### src/rtl/note_seq_pkg.sv
// Shared types and constants for the note sequencer: FSM state encoding,
// the fixed 16-entry note ROM and the default sample-tick divider.
package note_seq_pkg;

   typedef enum logic [2:0] {
      ST_IDLE,
      ST_LOAD,
      ST_PLAY,
      ST_GAP,
      ST_DONE
   } seq_state_e;

   localparam logic [7:0] REST_CODE          = 8'h00;
   localparam int         DEFAULT_SAMPLE_DIV = 1134;
   localparam int         ROM_DEPTH          = 16;

   // Entry 1 is deliberately a rest so the timed-silence path is exercised.
   localparam logic [7:0] NOTE_ROM [ROM_DEPTH] = '{
      8'h3C, 8'h00, 8'h40, 8'h43, 8'h48, 8'h00, 8'h47, 8'h43,
      8'h45, 8'h41, 8'h00, 8'h3E, 8'h40, 8'h3C, 8'h00, 8'h3C
   };

   function automatic logic is_rest(input logic [7:0] code);
      return code == REST_CODE;
   endfunction

endpackage

### src/rtl/sample_tick_gen.sv
// Sample-rate divider: while enabled, counts 0..DIV-1 and flags the last
// count as a one-cycle tick; held at zero whenever disabled.
module sample_tick_gen #(
   parameter int DIV = 1134
) (
   input  logic Clk,
   input  logic Reset_n,
   input  logic en,
   output logic tick
);

   localparam int            CW   = (DIV > 1) ? $clog2(DIV) : 1;
   localparam logic [CW-1:0] LAST = CW'(DIV - 1);

   logic [CW-1:0] div_cnt;

   always_ff @(posedge Clk or negedge Reset_n) begin
      if (!Reset_n) begin
         div_cnt <= '0;
      end else if (!en || div_cnt == LAST) begin
         div_cnt <= '0;
      end else begin
         div_cnt <= div_cnt + 1'b1;
      end
   end

   // en is a decode of the sequencer state register, so tick has no input path.
   assign tick = en && (div_cnt == LAST);

endmodule

### src/rtl/note_sequencer.sv
// Steps through NOTE_ROM, timing each note with an external duration counter
// fed by sample ticks, with a one-cycle articulation gap between notes.
//
//   state | meaning
//   IDLE  | waiting for start
//   LOAD  | one cycle: latch ROM code, pulse note_change to clear the counter
//   PLAY  | issue sample ticks until count_done
//   GAP   | one silent cycle, then next note, loop, or finish
//   DONE  | one cycle: pulse seq_done, then IDLE
module note_sequencer
   import note_seq_pkg::*;
#(
   parameter int SAMPLE_DIV = DEFAULT_SAMPLE_DIV,
   parameter int SEQ_LEN    = 16,
   parameter bit LOOP_EN    = 1'b0
) (
   input  logic       Clk,
   input  logic       Reset_n,
   input  logic       start,
   input  logic       stop,
   input  logic       count_done,
   output logic       count_inc,
   output logic       note_change,
   output logic [7:0] note_code,
   output logic [3:0] note_idx,
   output logic       note_gate,
   output logic       busy,
   output logic       seq_done
);

   localparam logic [3:0] LAST_IDX = 4'(SEQ_LEN - 1);

   seq_state_e state;
   seq_state_e state_nxt;
   logic [3:0] idx_nxt;
   logic [7:0] code_nxt;
   logic       play_en;

   always_comb begin
      state_nxt = state;
      idx_nxt   = note_idx;
      code_nxt  = note_code;
      if (stop) begin
         state_nxt = ST_IDLE;
      end else begin
         case (state)
            ST_IDLE: begin
               if (start) begin
                  state_nxt = ST_LOAD;
                  idx_nxt   = '0;
               end
            end
            ST_LOAD: begin
               state_nxt = ST_PLAY;
               code_nxt  = NOTE_ROM[note_idx];
            end
            ST_PLAY: begin
               if (count_done) begin
                  state_nxt = ST_GAP;
               end
            end
            ST_GAP: begin
               if (note_idx < LAST_IDX) begin
                  state_nxt = ST_LOAD;
                  idx_nxt   = note_idx + 4'd1;
               end else if (LOOP_EN) begin
                  state_nxt = ST_LOAD;
                  idx_nxt   = '0;
               end else begin
                  state_nxt = ST_DONE;
               end
            end
            ST_DONE: state_nxt = ST_IDLE;
            default: state_nxt = ST_IDLE;
         endcase
      end
   end

   // Outputs are registered from the next state so they line up with state.
   always_ff @(posedge Clk or negedge Reset_n) begin
      if (!Reset_n) begin
         state       <= ST_IDLE;
         note_idx    <= '0;
         note_code   <= REST_CODE;
         note_change <= 1'b0;
         note_gate   <= 1'b0;
         busy        <= 1'b0;
         seq_done    <= 1'b0;
      end else begin
         state       <= state_nxt;
         note_idx    <= idx_nxt;
         note_code   <= code_nxt;
         note_change <= (state_nxt == ST_LOAD);
         note_gate   <= (state_nxt == ST_PLAY) && !is_rest(code_nxt);
         busy        <= (state_nxt != ST_IDLE);
         seq_done    <= (state_nxt == ST_DONE);
      end
   end

   assign play_en = (state == ST_PLAY);

   sample_tick_gen #(
      .DIV (SAMPLE_DIV)
   ) u_tick (
      .Clk     (Clk),
      .Reset_n (Reset_n),
      .en      (play_en),
      .tick    (count_inc)
   );

endmodule

### config.mk
export PLATFORM = ihp-sg13g2
export DESIGN_NAME = note_sequencer
export DESIGN_NICKNAME = d
export VERILOG_FILES = /design/src/rtl/note_seq_pkg.sv /design/src/rtl/sample_tick_gen.sv /design/src/rtl/note_sequencer.sv
export SDC_FILE = /design/constraint.sdc
export NUM_CORES = 1
export LEC_CHECK = 0
export ABC_AREA = 1
export BUFFER_PORTS_ARGS = -buffer_cell sg13g2_buf_2
export CAP_MARGIN = 40
export CORE_UTILIZATION = 50
export DETAILED_ROUTE_END_ITERATION = 8
export GPL_TIMING_DRIVEN = 0
export PLACE_DENSITY_LB_ADDON = 0.05
export SLEW_MARGIN = 15
export SYNTH_ARGS = -nofsm -noshare
export SYNTH_HDL_FRONTEND = slang
export SYNTH_SLANG_ARGS = --single-unit
### constraint.sdc
create_clock -name Clk -period 1.1 [get_ports Clk]
set_input_delay 0.33 -clock Clk [delete_from_list [all_inputs] [get_ports Clk]]
set_output_delay 0.33 -clock Clk [all_outputs]
set_load 0.02 [all_outputs]
### ihp-sg13g2_excerpts/config.mk
# Some lines of ihp-sg13g2/config.mk
# A value set with ?= is a default, which the design's own settings replace.
export DONT_USE_CELLS += \
sg13g2_lgcp_1 \
sg13g2_sighold \
sg13g2_slgcp_1 \
sg13g2_dfrbp_2
export IO_PLACER_V ?= Metal2
export IO_PLACER_H ?= Metal3
export MIN_ROUTING_LAYER    ?= Metal2
export MAX_ROUTING_LAYER    ?= Metal5
### ihp-sg13g2_excerpts/tech.lef
# Some lines of ihp-sg13g2/lef/sg13g2_tech.lef
LAYER Metal2
  TYPE ROUTING ;
  DIRECTION VERTICAL ;
  PITCH 0.48 ;
  WIDTH 0.20 ;
END Metal2
LAYER Metal3
  TYPE ROUTING ;
  DIRECTION HORIZONTAL ;
  PITCH 0.42 ;
  WIDTH 0.20 ;
END Metal3
LAYER Metal4
  TYPE ROUTING ;
  DIRECTION VERTICAL ;
  PITCH 0.48 ;
  WIDTH 0.20 ;
END Metal4
LAYER Metal5
  TYPE ROUTING ;
  DIRECTION HORIZONTAL ;
  PITCH 0.42 ;
  WIDTH 0.20 ;
END Metal5
# Some lines of ihp-sg13g2/lef/sg13g2_stdcell.lef
SITE CoreSite
  CLASS CORE ;
  SIZE 0.48 BY 3.78 ;
END CoreSite
### ihp-sg13g2_excerpts/setRC.tcl
# Some lines of ihp-sg13g2/setRC.tcl
# Resistance in kohm and capacitance in pF, per um of wire. Final timing uses extracted values instead.
set_layer_rc -layer Metal2 -resistance 2.53519E-03 -capacitance 1.69121E-04
set_layer_rc -layer Metal3 -resistance 1.54329E-03 -capacitance 1.82832E-04
set_layer_rc -layer Metal4 -resistance 6.31424E-04 -capacitance 1.66454E-04
set_layer_rc -layer Metal5 -resistance 6.84051E-04 -capacitance 8.57431E-05
set_wire_rc -signal -resistance 2.07259E-03 -capacitance 1.73072E-04
set_wire_rc -clock -resistance 2.48603E-03 -capacitance 1.44812E-04
### ihp-sg13g2_excerpts/cells.lib
/* Excerpt of the cell library that the flow read, with its values unchanged. Cells: for some kinds
   of gate, the type with the most instances after synthesis of the first run. Some cells of the
   worst setup path after layout of the first run are included. Some of that path's arcs have their
   delay table, with only the index points near the path's slews and loads. Other cells, attributes
   and tables are omitted. */
/* ihp-sg13g2/lib/sg13g2_stdcell_typ_1p20V_25C.lib */
library (sg13g2_stdcell_typ_1p20V_25C) {
  delay_model : table_lookup;
  capacitive_load_unit (1,pf);
  leakage_power_unit : "1pW";
  time_unit : "1ns";
  voltage_unit : "1V";
  nom_temperature : 25;
  nom_voltage : 1.2;
  operating_conditions (sg13g2_stdcell_typ_1p20V_25C) {
    process : 1;
    temperature : 25;
    voltage : 1.2;
  }
  lu_table_template (TIMING_DELAY_7x7ds1) {
    variable_1 : input_net_transition;
    variable_2 : total_output_net_capacitance;
  }
  cell (sg13g2_buf_2) {
    area : 9.072;
    pin (X) {
      direction : "output";
      function : "A";
      timing () {
        related_pin : "A";
        timing_sense : positive_unate;
        timing_type : combinational;
        cell_rise (TIMING_DELAY_7x7ds1) {
          index_1 ("0.0186, 0.0966, 0.174");
          index_2 ("0.001, 0.0468");
          values ( \
            "0.0560683, 0.126202", \
            "0.0935084, 0.164723", \
            "0.117733, 0.190429" \
          );
        }
      }
    }
    pin (A) {
      direction : "input";
      capacitance : 0.00261926;
      rise_capacitance : 0.002663;
      fall_capacitance : 0.00257552;
    }
  }
  cell (sg13g2_dfrbpq_1) {
    area : 48.9888;
    cell_leakage_power : 510.516;
    pin (Q) {
      direction : "output";
      function : "IQ";
    }
    pin (CLK) {
      direction : "input";
      capacitance : 0.00276968;
      rise_capacitance : 0.00296935;
      fall_capacitance : 0.00253673;
    }
    pin (D) {
      direction : "input";
      capacitance : 0.00141962;
      rise_capacitance : 0.00140953;
      fall_capacitance : 0.00142972;
    }
    pin (RESET_B) {
      direction : "input";
      capacitance : 0.00508666;
      rise_capacitance : 0.00509659;
      fall_capacitance : 0.00507838;
    }
    ff (IQ,IQN) {
      clear : "RESET_B'";
      clocked_on : "CLK";
      next_state : "D";
    }
  }
  cell (sg13g2_dfrbpq_2) {
    area : 50.8032;
    pin (Q) {
      direction : "output";
      function : "IQ";
      timing () {
        related_pin : "CLK";
        timing_sense : non_unate;
        timing_type : rising_edge;
        cell_rise (TIMING_DELAY_7x7ds1) {
          index_1 ("0.0186, 0.0966");
          index_2 ("0.001, 0.0468, 0.078");
          values ( \
            "0.167479, 0.239245, 0.282804", \
            "0.205028, 0.276785, 0.320311" \
          );
        }
      }
    }
    pin (CLK) {
      direction : "input";
      capacitance : 0.00277906;
      rise_capacitance : 0.00297907;
      fall_capacitance : 0.00254571;
    }
    pin (D) {
      direction : "input";
      capacitance : 0.00142328;
      rise_capacitance : 0.00141333;
      fall_capacitance : 0.00143324;
    }
    pin (RESET_B) {
      direction : "input";
      capacitance : 0.00513072;
      rise_capacitance : 0.00514108;
      fall_capacitance : 0.00512209;
    }
    ff (IQ,IQN) {
      clear : "RESET_B'";
      clocked_on : "CLK";
      next_state : "D";
    }
  }
  cell (sg13g2_inv_1) {
    area : 5.4432;
    cell_leakage_power : 63.0032;
    pin (Y) {
      direction : "output";
      function : "!(A)";
    }
    pin (A) {
      direction : "input";
      capacitance : 0.00286745;
      rise_capacitance : 0.0029192;
      fall_capacitance : 0.00281571;
    }
  }
  cell (sg13g2_nand2_1) {
    area : 7.2576;
    cell_leakage_power : 81.2456;
    pin (Y) {
      direction : "output";
      function : "!(A*B)";
    }
    pin (A) {
      direction : "input";
      capacitance : 0.00288593;
      rise_capacitance : 0.00292764;
      fall_capacitance : 0.00284422;
    }
    pin (B) {
      direction : "input";
      capacitance : 0.00297812;
      rise_capacitance : 0.00309603;
      fall_capacitance : 0.0028602;
    }
  }
  cell (sg13g2_nand2b_1) {
    area : 9.072;
    pin (Y) {
      direction : "output";
      function : "!(!A_N*B)";
      timing () {
        related_pin : "A_N";
        timing_sense : positive_unate;
        timing_type : combinational;
        cell_fall (TIMING_DELAY_7x7ds1) {
          index_1 ("0.0186, 0.0966");
          index_2 ("0.001, 0.0234, 0.039");
          values ( \
            "0.0626503, 0.158686, 0.222765", \
            "0.0948581, 0.191487, 0.25572" \
          );
        }
      }
    }
    pin (A_N) {
      direction : "input";
      capacitance : 0.00224218;
      rise_capacitance : 0.0022721;
      fall_capacitance : 0.00221226;
    }
    pin (B) {
      direction : "input";
      capacitance : 0.00302537;
      rise_capacitance : 0.00314371;
      fall_capacitance : 0.00290704;
    }
  }
  cell (sg13g2_nor2_1) {
    area : 7.2576;
    cell_leakage_power : 82.9235;
    pin (Y) {
      direction : "output";
      function : "!(A+B)";
      timing () {
        related_pin : "B";
        timing_sense : negative_unate;
        timing_type : combinational;
        cell_rise (TIMING_DELAY_7x7ds1) {
          index_1 ("0.0966, 0.174, 0.3294");
          index_2 ("0.001, 0.0234");
          values ( \
            "0.0583183, 0.203188", \
            "0.0706742, 0.236449", \
            "0.0875366, 0.294866" \
          );
        }
      }
    }
    pin (A) {
      direction : "input";
      capacitance : 0.00304068;
      rise_capacitance : 0.00301218;
      fall_capacitance : 0.00306918;
    }
    pin (B) {
      direction : "input";
      capacitance : 0.00291906;
      rise_capacitance : 0.00299277;
      fall_capacitance : 0.00284534;
    }
  }
  cell (sg13g2_o21ai_1) {
    area : 9.072;
    cell_leakage_power : 126.64;
    pin (Y) {
      direction : "output";
      function : "!((A1+A2)*B1)";
    }
    pin (A1) {
      direction : "input";
      capacitance : 0.00337155;
      rise_capacitance : 0.00346418;
      fall_capacitance : 0.00327892;
    }
    pin (A2) {
      direction : "input";
      capacitance : 0.0033406;
      rise_capacitance : 0.00352754;
      fall_capacitance : 0.00315366;
    }
    pin (B1) {
      direction : "input";
      capacitance : 0.00320963;
      rise_capacitance : 0.00329962;
      fall_capacitance : 0.00311964;
    }
  }
}
* Word-level counts from Yosys, hierarchy flattened
Memories as Yosys holds them, arrays and structs flattened.
Index checks and enable logic that the tools add are counted.
** Operators by class
- $lt $le $gt $ge :: 2
- Bitwise gates (word level) :: 2
- $add $sub $neg :: 2
- Eq/ne operators :: 9
- Mux-type cells :: 13
- Reduce and logical (&&, ||, !) cells :: 10
** Operators with widths (count)
- $mux 8 :: 4
- $mux 3 :: 4
- $pmux 3 s4 :: 1
- $add 11x1->11 const B :: 1
- $eq 11x11->1 const B :: 1
- $mux 11 :: 1
- $eq 3x2->1 const B :: 3
- $logic_not 8->1 :: 1
- $mux 4 :: 2
- $pmux 4 s2 :: 1
- $eq 3x1->1 const B :: 2
- $ge 5x5->1 const B :: 1
- $not 4->5 :: 1
- $add 4x1->4 const B :: 1
- $lt 4x4->1 const B :: 1
- $ne 2x2->1 const B :: 2
- $reduce_and 4->1 :: 1
- $eq 3x3->1 const B :: 1
- $logic_not 3->1 :: 1
- $reduce_bool 3->1 :: 1
- $logic_and 1x1->1 :: 2
- $logic_not 1->1 :: 2
- $reduce_bool 2->1 :: 1
- $logic_or 1x1->1 :: 1
- $not 1->1 :: 1
** Storage, ports and cells
- Flip-flop bits (word level) :: 30
- Memory bits (read-only) :: 128
- Input bits :: 5
- Memories :: 1
- Logic and storage cells :: 47
** Memories
- (name not given) :: words 16, width 8, rd ports 1, clocked after Yosys merged registers in 0, write ports 0, line note_sequencer.sv:55 : code_nxt = NOTE_ROM[note_idx];

* Longest topological paths before layout
Gate-level depths: netlist of the first run.
- Depth after elaboration :: 9
- Depth in mapped cells :: 11
- Depth with buffers taken out :: 10

* Hierarchy
Synthesis of the first run repeated with hierarchy kept, for this count alone.
** Second synthesis, totals
- Cells, all modules :: 181
- Area total of the unflattened synthesis :: 2640.0 µm²
** Modules (own cells, without submodules)
- note_sequencer :: instances 1, cells each 120, area each 1692.8 µm²
- sample_tick_gen :: instances 1, cells each 61, area each 947.1 µm²

* Least setup slack after synthesis of the first run
Ideal clock, no wire load.
- Kind :: in2reg
- Start :: input stop
- End :: register note_gate
- Arrival :: 909 ps
- Buffers on the path :: 1
- Path slack :: 74 ps
- Cell stages on the path :: 9
- Setup time :: 118 ps
- Cell sequence :: nor2_1 nand2_2 buf_2 nor2_1 nand2_1 a21oi_1 nand2_1 nor2_1 nor2b_1
** On the way
- Cells in the longest elaborated chain, start to end :: 4
- Elaborated cells between the ends (all ways) :: 6
- Classes of those cells :: eq/ne: 1; mux: 2; reduce/logical: 3
** Ends and longest elaborated chain
- from (decl) :: line note_sequencer.sv:20 : input logic stop,
- $mux 8 :: line note_sequencer.sv:43 : if (stop) begin
- $logic_not 8->1 :: line note_seq_pkg.sv:24 : return code == REST_CODE;
- $logic_not 1->1 :: line note_sequencer.sv:94 : note_gate <= (state_nxt == ST_PLAY) && !is_rest(code_nxt);
- $logic_and 1x1->1 * :: line note_sequencer.sv:94
- to (signal assigned) :: line note_sequencer.sv:94
- to (decl) :: line note_sequencer.sv:26 : output logic note_gate,
Every way passes the cells marked *; elsewhere a longest branch is shown, timed or not.
A chain may end at the register's enable or synchronous reset.

* Final worst setup path of the first run
- Start :: register u_tick.div_cnt[3]
- End :: output count_inc
** On the way
- Cells in the longest elaborated chain, start to end :: 2
** Ends and longest elaborated chain
- from (decl) :: line sample_tick_gen.sv:15 : logic [CW-1:0] div_cnt;
- from (signal assigned) :: line sample_tick_gen.sv:23 : div_cnt <= div_cnt + 1'b1;
- $eq 11x11->1 :: line sample_tick_gen.sv:28 : assign tick = en && (div_cnt == LAST);
- $logic_and 1x1->1 :: line sample_tick_gen.sv:28
- to (decl) :: line note_sequencer.sv:22 : output logic count_inc,
No other way between the ends.

* Cells and area after synthesis of the first run, for the excerpt's cell types
** Instances and area
- nor2_1 :: count 34, area 246.8 µm²
- dfrbpq_1 :: count 29, area 1420.7 µm²
- nand2_1 :: count 28, area 203.2 µm²
- inv_1 :: count 25, area 136.1 µm²
- o21ai_1 :: count 7, area 63.5 µm²
- nand2b_1 :: count 6, area 54.4 µm²
- buf_2 :: count 1, area 9.1 µm²
- other types (15) :: count 51, area 517.1 µm²
- all cells :: count 181, area 2650.8 µm²

* Slew, load and delay along the final worst setup path of the first run
With extracted wires. A load is pins plus wire; the timer also models wire resistance, so a delay can differ from the table's value at that load.
** Launch
- Kind :: reg2out
- Clock arrival at the launching flip-flop :: 0.2160 ns
** Arc by arc
- dfrbpq_2 :: timing arc CLK->Q, transitions rise->rise, input wire delay 0.0000 ns, slew at the input 0.0351 ns, fanout 2, output load 0.0109 pF, cell delay 0.1909 ns
- nand2_2 :: timing arc B->Y, transitions rise->fall, input wire delay 0.0001 ns, slew at the input 0.0362 ns, fanout 2, output load 0.0081 pF, cell delay 0.0549 ns
- nand2b_1 :: timing arc A_N->Y, transitions fall->fall, input wire delay 0.0000 ns, slew at the input 0.0385 ns, fanout 1, output load 0.0038 pF, cell delay 0.0828 ns
- inv_1 :: timing arc A->Y, transitions fall->rise, input wire delay 0.0000 ns, slew at the input 0.0369 ns, fanout 1, output load 0.0037 pF, cell delay 0.0335 ns
- nand4_1 :: timing arc C->Y, transitions rise->fall, input wire delay 0.0000 ns, slew at the input 0.0262 ns, fanout 2, output load 0.0103 pF, cell delay 0.1559 ns
- nor2_1 :: timing arc B->Y, transitions fall->rise, input wire delay 0.0001 ns, slew at the input 0.1510 ns, fanout 1, output load 0.0031 pF, cell delay 0.0818 ns
- buf_2 :: timing arc A->X, transitions rise->rise, input wire delay 0.0000 ns, slew at the input 0.0669 ns, fanout 1, output load 0.0227 pF, cell delay 0.1126 ns
** End of the path
- Arrival :: 0.9290 ns
- Data required time :: 0.7700 ns
- Path slack :: -0.1590 ns

==> results.toml, run 1 <==
[setup_path]
crit_arrival_ns = 0.93
required_ns = 0.77
path_max_fanout = 2
crit_path_end_kind = "primary output"
worstSetupStartpointType = "flip-flop"
crit_type = "flip-flop to primary output"

[yosys]
synth_simple_gate_area_share_pct = 32.9
ys_ff_latch = 29
synth.largest_area_cell = "dfrbpq_1"
ys.flop_type = "dfrbpq_1"
seq_area_frac_synth_pct = 53.6
synth.most_common_cell = "nor2_1"
netlist_top_cells_count = "nor2_1 (34), dfrbpq_1 (29), nand2_1 (28)"
syn_nets = 186
synth_area_leaders = "dfrbpq_1 (54%), nor2_1 (9.3%), nand2_1 (7.7%), inv_1 (5.1%), nor3_1 (5.1%)"
syn_area_um2 = 2650
synth-compound-area-share_pct = 4.93
syn_area_per_cell_um2 = 14.6
synth_top_area_share_pct = 53.6
synth_comb_area_leader = "simple AND/OR/NAND/NOR gates"
synthMuxAreaShare_pct = 0
synth_cell_types = 22
yosys_warnings = 1
synthXorXnorAreaFrac_pct = 1.10
syn_inst = 181

[status]
violations = "setup timing"
outcome = "complete, but fails checks"

[global_routing]
grt_pass1_wl_mm = 7.43
grt_use_total_pct = 6.08
grt_pass1_vias = 1242
overflow = 0
antenna_found_initial = 0
grt_max_degree = 9

[floorplan]
start_util_pct = 53.8
die_h_um = 108
tap_cells = 0
dieWidth_um = 108
core_area_um2 = 4930
ios = 22
rows = 18
dieArea_um2 = 11600

[clock_network]
cts_sinks = 29
cts.clk_slew.worst_paths_ns = 0.04
cts_max_level = 3
clk_path_buf_depth = 2
cts_buffers = 9
cts_root_buffer = "buf_4"
cts_tree = "built"
insertion_delay_ns = 0.22

[sta]
period_share_pct = 114
rsz0062_at_grt = "yes"
setup_slack_ns = -0.159
finalSetupViolCount = 1
slew_viol_final = 0
final.setup_skew_ns = 0.00489
layout_min_cycle_time_ns = 1.26
relSlewSlack_pct = 90.7
hold_viol = 0
drv_fanout = 0
worstMarginPinSlew_ns = 0.233
fmax_mhz = 794

[placed_design]
placed_cells = 209
io_buffers = 21
hpwlAfterDp_mm = 3.40
gp_congestion = 0.470

[run]
max_cap_violations = 0

[power_and_ir_drop]
ir_worst_vdd_mv = 5.86
cellPowerDensity_nw_per_um2 = 827
p_int_mw = 2.15
p_leak_nw = 116
combPwrFrac_pct = 19.0
power.total_mw = 2.75
share_seq_of_total_power_pct = 60.7
p_switching_mw = 0.607
power.share.switching_pct = 22.1
clockPowerShare_pct = 20.3

[cells_and_area]
nets = 244
diodes = 0
fillers = 263
drive_gt1_share_pct = 32.1
syn_to_final_growth_pct = 25.5
instances_no_fill = 240

[routing]
ant_nets = 0
wl_per_cell_um = 19.9
drt_iter0_drc = 101
first_pass_iters = 4
wirelength_mm = 4.77
vias = 1288
via_per_inst = 5.37
drc_errors = 0

[worst_hold_path]
hold_path.class = "primary input to flip-flop"
[area by class of cell]
cell class | count | area [um^2] | share of cell area, %
multi-input cells | 121 | 1100 | 33.2
clock buffers | 9 | 131 | 3.93
clock inverters | 3 | 16.3 | 0.491
flip-flops and latches | 29 | 1440 | 43.2
plain buffers | 3 | 54.4 | 1.64
repair buffers | 47 | 423 | 12.7
inverters | 28 | 161 | 4.85
[cell families after synthesis]
group | Yosys count
and+or+nand+nor | 105
buffers and inverters | 31
DFF | 29
AOI/OAI and AO/OA | 14
xor gates and xnor gates | 2
[registers in the layout, indices dropped and copies added, names as in the netlist]
register        flops
busy                1
note_change         1
note_code           8
note_gate           1
note_idx            4
seq_done            1
state               2
u_tick.div_cnt     11
[power groups by stage]
stage	registers [mW]	clock network (mW)	logic [mW]
2_1_floorplan	1.76	0	0.199
3_3_place_gp	1.69	0	0.431
3_5_place_dp	1.68	0	0.464
4_1_cts	1.66	0.581	0.473
5_1_grt	1.68	0.624	0.576
6_report	1.67	0.559	0.524
[layout by cell type, fill, tap and decap left out, drive strengths merged, types with 2 or more instances in the layout]
cell | netlist | routed
nor2b | 5 | 5
a21oi | 6 | 6
xnor2 | 2 | 2
nand2b | 6 | 6
inv | 28 | 31
dfrbpq | 29 | 29
o21ai | 7 | 7
buf | 3 | 59
nand2 | 33 | 33
nor2 | 37 | 37
nor3 | 15 | 15
nand3 | 5 | 5
[stage by stage]
step	setup slack [ns]	setup TNS [ns]	hold slack [ns]	utilization, %	instance area [um^2]
floorplan	0.0737	0	0.256	-	2650
global placement	-0.119	-0.438	0.271	57.6	2840
detailed placement	-0.227	-2.52	0.280	58.6	2890
CTS	-0.179	-0.179	0.252	62.6	3090
global route	-0.242	-0.362	0.254	67.5	3330
finish	-0.159	-0.159	0.267	67.5	3330
[what timing repair did]
item | in CTS | in global routing
setup buffers | 4 | 15
setup endpoints to repair | 19 | 16
hold buffers | 0 | 0
pin swaps | 3 | 12
resized for setup | 6 | 31
[critical path, stage by stage, from the launching register on]
cell      delay, ns
dfrbpq_2       0.19
nand2_2        0.05
nand2b_1       0.08
inv_1          0.03
nand4_1        0.16
nor2_1         0.08
buf_2          0.11
[final timing paths]
| kind | startpoint | endpoint | slack (ns) | depth (start not counted) |
|---|---|---|---|---|
| min in group asynchronous | Reset_n | note_idx[1] | 0.52 | 2 |
| min | stop | seq_done | 0.27 | 2 |
| max in group asynchronous | Reset_n | note_gate | 0.11 | 4 |
| min reg2reg | u_tick.div_cnt[0] | u_tick.div_cnt[0] | 0.29 | 1 |
| max reg2reg | seq_done | note_idx[1] | 0.04 | 8 |
| max | u_tick.div_cnt[3] | count_inc | -0.16 | 6 |
[metal layers]
layer   wire length (um)  vias up  track usage (%)
Metal3              1720       36             8.21
Metal2              2870      547             17.1
Metal4               176        0            0.127
Metal1                 -      705                -
Metal5                 0        -                0
Note: power is estimated with default switching activity, not from simulation.
==> run 2, diff against run 1 <==
- clock period: 1.1 -> 1.3 ns (I/O delays scaled with it)
==> run 2 against run 1 <==
Against the previous run: the flow still finishes with violations (setup timing); routed wire length fell by 6.5%; hold slack better by 0.028 ns; flip-flop and latch count unchanged; critical endpoint unchanged; utilization is 4.9 points lower.
==> results.toml, run 2 (synthesis gave the netlist of run 1 again) <==
[routing]
first_pass_iters = 4
ant_nets = 0
dr_wl_metal4_um = 165
drc_errors = 0
via_per_inst = 5.36
wl_per_cell_um = 19.8
drt_iter0_drc = 69
vias = 1206
wirelength_mm = 4.47
metal2Wirelength_mm = 2.69
wl_metal3_mm = 1.62

[clock_network]
cts_root_buffer = "buf_4"
cts_tree = "built"
clk_path_buf_depth = 2
cts_max_level = 3
insertion_delay_ns = 0.22
cts_sinks = 29
cts.clk_slew.worst_paths_ns = 0.03
cts_buffers = 9

[floorplan]
dieArea_um2 = 11600
start_util_pct = 53.8
core_area_um2 = 4930
ios = 22
dieWidth_um = 108
die_h_um = 108
rows = 18
tap_cells = 0

[setup_path]
crit_family = "simple AND/OR/NAND/NOR gates"
cp_slowest_cell = "dfrbpq_2"
required_ns = 0.91
cp_slowest_stage_delay_ns = 0.19
crit_type = "flip-flop to primary output"
worstSetupStartpointType = "flip-flop"
crit_arrival_ns = 0.92
crit_chain = "nand2_2 > nand2b_1 > inv_1 > nand4_1 > nor2_1 > buf_2"
path_max_fanout = 2
worst-path-buf-inv = 2
crit_path_end_kind = "primary output"

[cells_and_area]
final_cell_mix = "nor2_1 (34), inv_1 (27), nand2_1 (26)"
largestRegisters = "u_tick.div_cnt x11, note_code x8, note_idx x4"
multi_input_area_um2 = 1040
final_common_cell = "nor2_1"
largest_reg_flops = 11
drive_gt1_share_pct = 23.1
fillers = 268
syn_to_final_growth_pct = 16.5
nets = 229
finalInstanceArea_um2 = 3090
diodes = 0
largest-register = "u_tick.div_cnt"
ff_latch_area_um2 = 1430

[power_and_ir_drop]
ir_worst_vdd_mv = 4.78
p_leak_nw = 129
cellPowerDensity_nw_per_um2 = 734

[sta]
drv_fanout = 0
worstMarginPinSlew_ns = 0.231
slew_viol_final = 0
rsz0062_at_grt = "yes"
hold_viol = 0
setup_slack_ns = -0.0106
finalSetupViolCount = 1
fmax_mhz = 763
final.setup_skew_ns = 0.00371
layout_min_cycle_time_ns = 1.31
period_share_pct = 101
relSlewSlack_pct = 90.8

[global_routing]
antenna_found_initial = 0
grt_pass1_vias = 1233
overflow = 0
grt_use_total_pct = 6.07
grt_max_degree = 9
grt_pass1_wl_mm = 7.42

[placed_design]
place_area_um2 = 2890
gp_congestion = 0.470
preCtsSetupSlack_ns = -0.0867
io_buffers = 21
hpwlAfterDp_mm = 3.40

[worst_hold_path]
hold_path.class = "flip-flop to flip-flop"

[status]
outcome = "complete, but fails checks"
violations = "setup timing"

[run]
max_cap_violations = 0
-- run 2: cell types whose count changed in the layout (fill, tap and decap cells not counted), moves of 5 or more --
cell	previous run	this run
nor2_2	10	3
dfrbpq_1	20	25
dfrbpq_2	9	4
nor2_1	27	34
nand2_1	21	26
nand2_2	12	7
buf_1	23	12
-- run 2: final timing paths --
path                       slack [ns]              start  cells past startpoint           endpoint
max in group asynchronous        0.16            Reset_n                      4          note_gate
max                             -0.01  u_tick.div_cnt[3]                      6          count_inc
min                              0.30  u_tick.div_cnt[0]                      1  u_tick.div_cnt[0]
min reg2reg                      0.30  u_tick.div_cnt[0]                      1  u_tick.div_cnt[0]
max reg2reg                      0.17           state[0]                     11          note_gate
min in group asynchronous        0.58            Reset_n                      2        note_idx[1]
-- run 2: final cells by class --
class / instances / share of cell area, %
Sequential cell: 29 / 46.2
Multi-Input combinational cell: 121 / 33.8
Timing Repair Buffer: 32 / 8.75
Buffer: 3 / 1.29
Clock inverter: 3 / 0.529
Inverter: 28 / 5.17
Clock buffer: 9 / 4.23
-- run 2: stage by stage --
stage / power (mW) / setup TNS [ns] / hold slack [ns] / std cells / util, %
after floorplan: 1.66 / 0 / 0.256 / 181 / -
after global placement: 1.79 / 0 / 0.271 / 202 / 57.6
after detailed placement: 1.81 / -0.765 / 0.280 / 209 / 58.6
after CTS: 2.30 / -0.0392 / 0.293 / 223 / 62.1
after global routing: 2.38 / -0.101 / 0.308 / 225 / 62.6
final: 2.27 / -0.0106 / 0.295 / 225 / 62.6
-- run 2: metal layers --
metal	GRT usage (%)	up-vias	share of wire [%]
Metal3	8.21	32	36
Metal4	0.127	0	3.7
Metal5	0	-	0
Metal1	-	676	-
Metal2	17.1	498	60
-- run 2: report_power, final --
group          total (mW)  internal (mW)  switching [mW]
combinational       0.385          0.153           0.232
sequential           1.41           1.37          0.0395
clock               0.472          0.259           0.213
-- run 2: repair_timing --
item                                   CTS  global route
setup endpoints to repair                1             1
pin swaps                                1             3
gates resized for setup                  3             5
setup buffers                            2             2
hold buffers                             0             0
endpoints found under the hold margin    0             0
cloned                                   0             0
-- run 2: worst register-to-register path: stages (launching register included) --
cell      delay (ns)
dfrbpq_1        0.20
inv_1           0.04
nor2_1          0.07
nand2_2         0.06
buf_2           0.09
buf_1           0.14
nor2_1          0.08
nand2_1         0.08
a21oi_1         0.08
nand2_1         0.06
nor2_1          0.07
nor2b_1         0.04
==> run 3, diff against run 2 <==
- SYNTH_HIERARCHICAL: default -> 1
==> run 3 against run 2 <==
Against the previous run: the flow now finishes without violations; die area shrank 0.28%; global-route usage shrank 0.14 points; utilization grew 0.12 points; first-iteration DRC count fell by 38%; clock power rose by 0.8%; power decreased by 8.8%; critical path type unchanged; largest power group unchanged.
==> results.toml, run 3 <==
[status]
outcome = "finished clean"

[yosys]
yosys_warnings = 4
synth.most_common_cell = "nand2_1"
synth.largest_area_cell = "dfrbpq_1"
syn_nets = 186
synth_top_area_share_pct = 53.8
ys.flop_type = "dfrbpq_1"
synth_cell_types = 21
seq_area_frac_synth_pct = 53.8
syn_area_per_cell_um2 = 14.6
syn_inst = 181
netlist_top_cells_count = "nand2_1 (30), dfrbpq_1 (29), inv_1 (28), nor2_1 (28), nor3_1 (14)"
ys_ff_latch = 29
syn_area_um2 = 2640
synth_area_leaders = "dfrbpq_1 (54%), nand2_1 (8.2%), nor2_1 (7.7%), inv_1 (5.8%), nor3_1 (4.8%)"

[clock_network]
cts_buffers = 9
cts_tree = "built"
ctsHoldBuffers = 0
postCtsSetupBuffers = 0
cts_root_buffer = "buf_4"
clk_path_buf_depth = 2
insertion_delay_ns = 0.22
cts_max_level = 3
cts.clk_slew.worst_paths_ns = 0.04
cts_sinks = 29

[global_routing]
antenna_found_initial = 0
grt_pass1_vias = 1255
overflow = 0
groute.layer.metal4.usage_pct = 0
grt_pass1_wl_mm = 7.32
grt_use_metal3_pct = 8.40
grt_max_degree = 9
grt_use_total_pct = 5.93
metal2_usage_pct = 16.3
grt-busiest-layer = "Metal2"

[setup_path]
worstSetupStartpointType = "flip-flop"
cp_slowest_stage_delay_ns = 0.21
crit_type = "flip-flop to primary output"
required_ns = 0.91
crit_path_end_kind = "primary output"
crit_arrival_ns = 0.88
cp_slowest_cell = "dfrbpq_1"
crit_chain = "nand2_2 > nor3_1 > nand3_1 > nor2_1 > buf_2"
path_max_fanout = 3

[routing]
first_pass_iters = 4
vias = 1231
wirelength_mm = 4.30
via_per_inst = 5.55
wl_per_cell_um = 19.4
ant_nets = 0
drt_iter0_drc = 43
drc_errors = 0

[floorplan]
tap_cells = 0
rows = 18
dieWidth_um = 108
start_util_pct = 53.9
core_area_um2 = 4900
ios = 22
die_h_um = 108
dieArea_um2 = 11600

[sta]
finalSetupTns_ns = 0
relSlewSlack_pct = 90.3
rsz0062_at_grt = "yes"
finalSetupViolCount = 0
setup_slack_ns = 0.0348
fmax_mhz = 790
hold_viol = 0
drv_fanout = 0
worstMarginPinSlew_ns = 0.243
final.setup_skew_ns = 0.00670
layout_min_cycle_time_ns = 1.27
slew_viol_final = 0
period_share_pct = 97.3

[power_and_ir_drop]
ir_worst_vdd_mv = 5.80
cellPowerDensity_nw_per_um2 = 672
power.share.switching_pct = 19.2
p_int_mw = 1.67
clockPowerShare_pct = 23.0
p_switching_mw = 0.397
share_seq_of_total_power_pct = 64.8
p_leak_nw = 127
combPwrFrac_pct = 12.2

[cells_and_area]
largestRegisters = "u_tick/div_cnt x11, note_code x8, note_idx x4"
largest_reg_flops = 11
drive_gt1_share_pct = 24.8
nets = 226
diodes = 0
syn_to_final_growth_pct = 16.4
final_cell_mix = "inv_1 (29), nor2_1 (28), nand2_1 (28)"
largest-register = "u_tick/div_cnt"
final_common_cell = "inv_1"

[placed_design]
preCtsSetupSlack_ns = -0.0822
gp_congestion = 0.470
hpwlAfterDp_mm = 3.27
io_buffers = 21

[worst_hold_path]
hold_path.class = "flip-flop to flip-flop"

[run]
max_cap_violations = 0
## run 3: per-stage QoR
stage / hold WS (ns) / cells / cell area, um^2 / power (mW) / utilization, %
3_3_place_gp: 0.276 / 202 / 2830 / 1.59 / 57.8
3_5_place_dp: 0.295 / 210 / 2890 / 1.61 / 59.0
4_1_cts: 0.305 / 222 / 3050 / 2.09 / 62.2
6_report: 0.276 / 222 / 3070 / 2.07 / 62.7
5_1_grt: 0.302 / 222 / 3070 / 2.16 / 62.7
2_1_floorplan: 0.268 / 181 / 2640 / 1.50 / -
## run 3: final cells by class
class | count | area, um^2
multi-input combinational | 121 | 1070
clock buffer | 9 | 131
fill | 269 | 1830
buffer | 1 | 9.07
timing repair buffer | 29 | 249
sequential | 29 | 1430
clock inverter | 3 | 16.3
inverter | 30 | 171
## run 3: critical path: cells and delay by family (launching register included)
family        cells  cell delay [ns]
flops             1             0.21
buf+inv           1             0.11
simple gates      4             0.33
## run 3: worst paths after layout
kind	startpoint	to	slack [ns]	depth (start not counted)
hold / removal	u_tick/div_cnt[0]	u_tick/div_cnt[0]	0.28	1
setup / recovery	u_tick/div_cnt[5]	count_inc	0.03	5
min in group asynchronous	Reset_n	u_tick/div_cnt[9]	0.49	2
max in group asynchronous	Reset_n	note_change	0.50	3
hold reg to reg	u_tick/div_cnt[0]	u_tick/div_cnt[0]	0.28	1
setup reg to reg	state[0]	note_gate	0.18	11
## run 3: layer usage
| metal | vias up | routed length (um) |
|---|---|---|
| Metal5 | - | 0 |
| Metal4 | 0 | 101 |
| Metal3 | 17 | 1780 |
| Metal2 | 536 | 2420 |
| Metal1 | 678 | - |
## run 3: power by group through the flow
stage	Combinational (mW)	Sequential, mW	Clock [mW]
floorplan	0.111	1.39	0
global placement	0.245	1.35	0
detailed placement	0.257	1.35	0
CTS	0.258	1.34	0.493
global route	0.282	1.35	0.534
finish	0.252	1.34	0.476
## run 3: kinds of logic after synthesis
logic type	share of synthesized area, %
flops	53.8
compound gates	5.36
buf+inv	6.67
simple gates	34.2
## run 3: repair_timing
item	CTS	global route
hold endpoints to repair	0	0
pin swaps	0	1
setup endpoints to repair	1	2
gates resized for setup	2	9
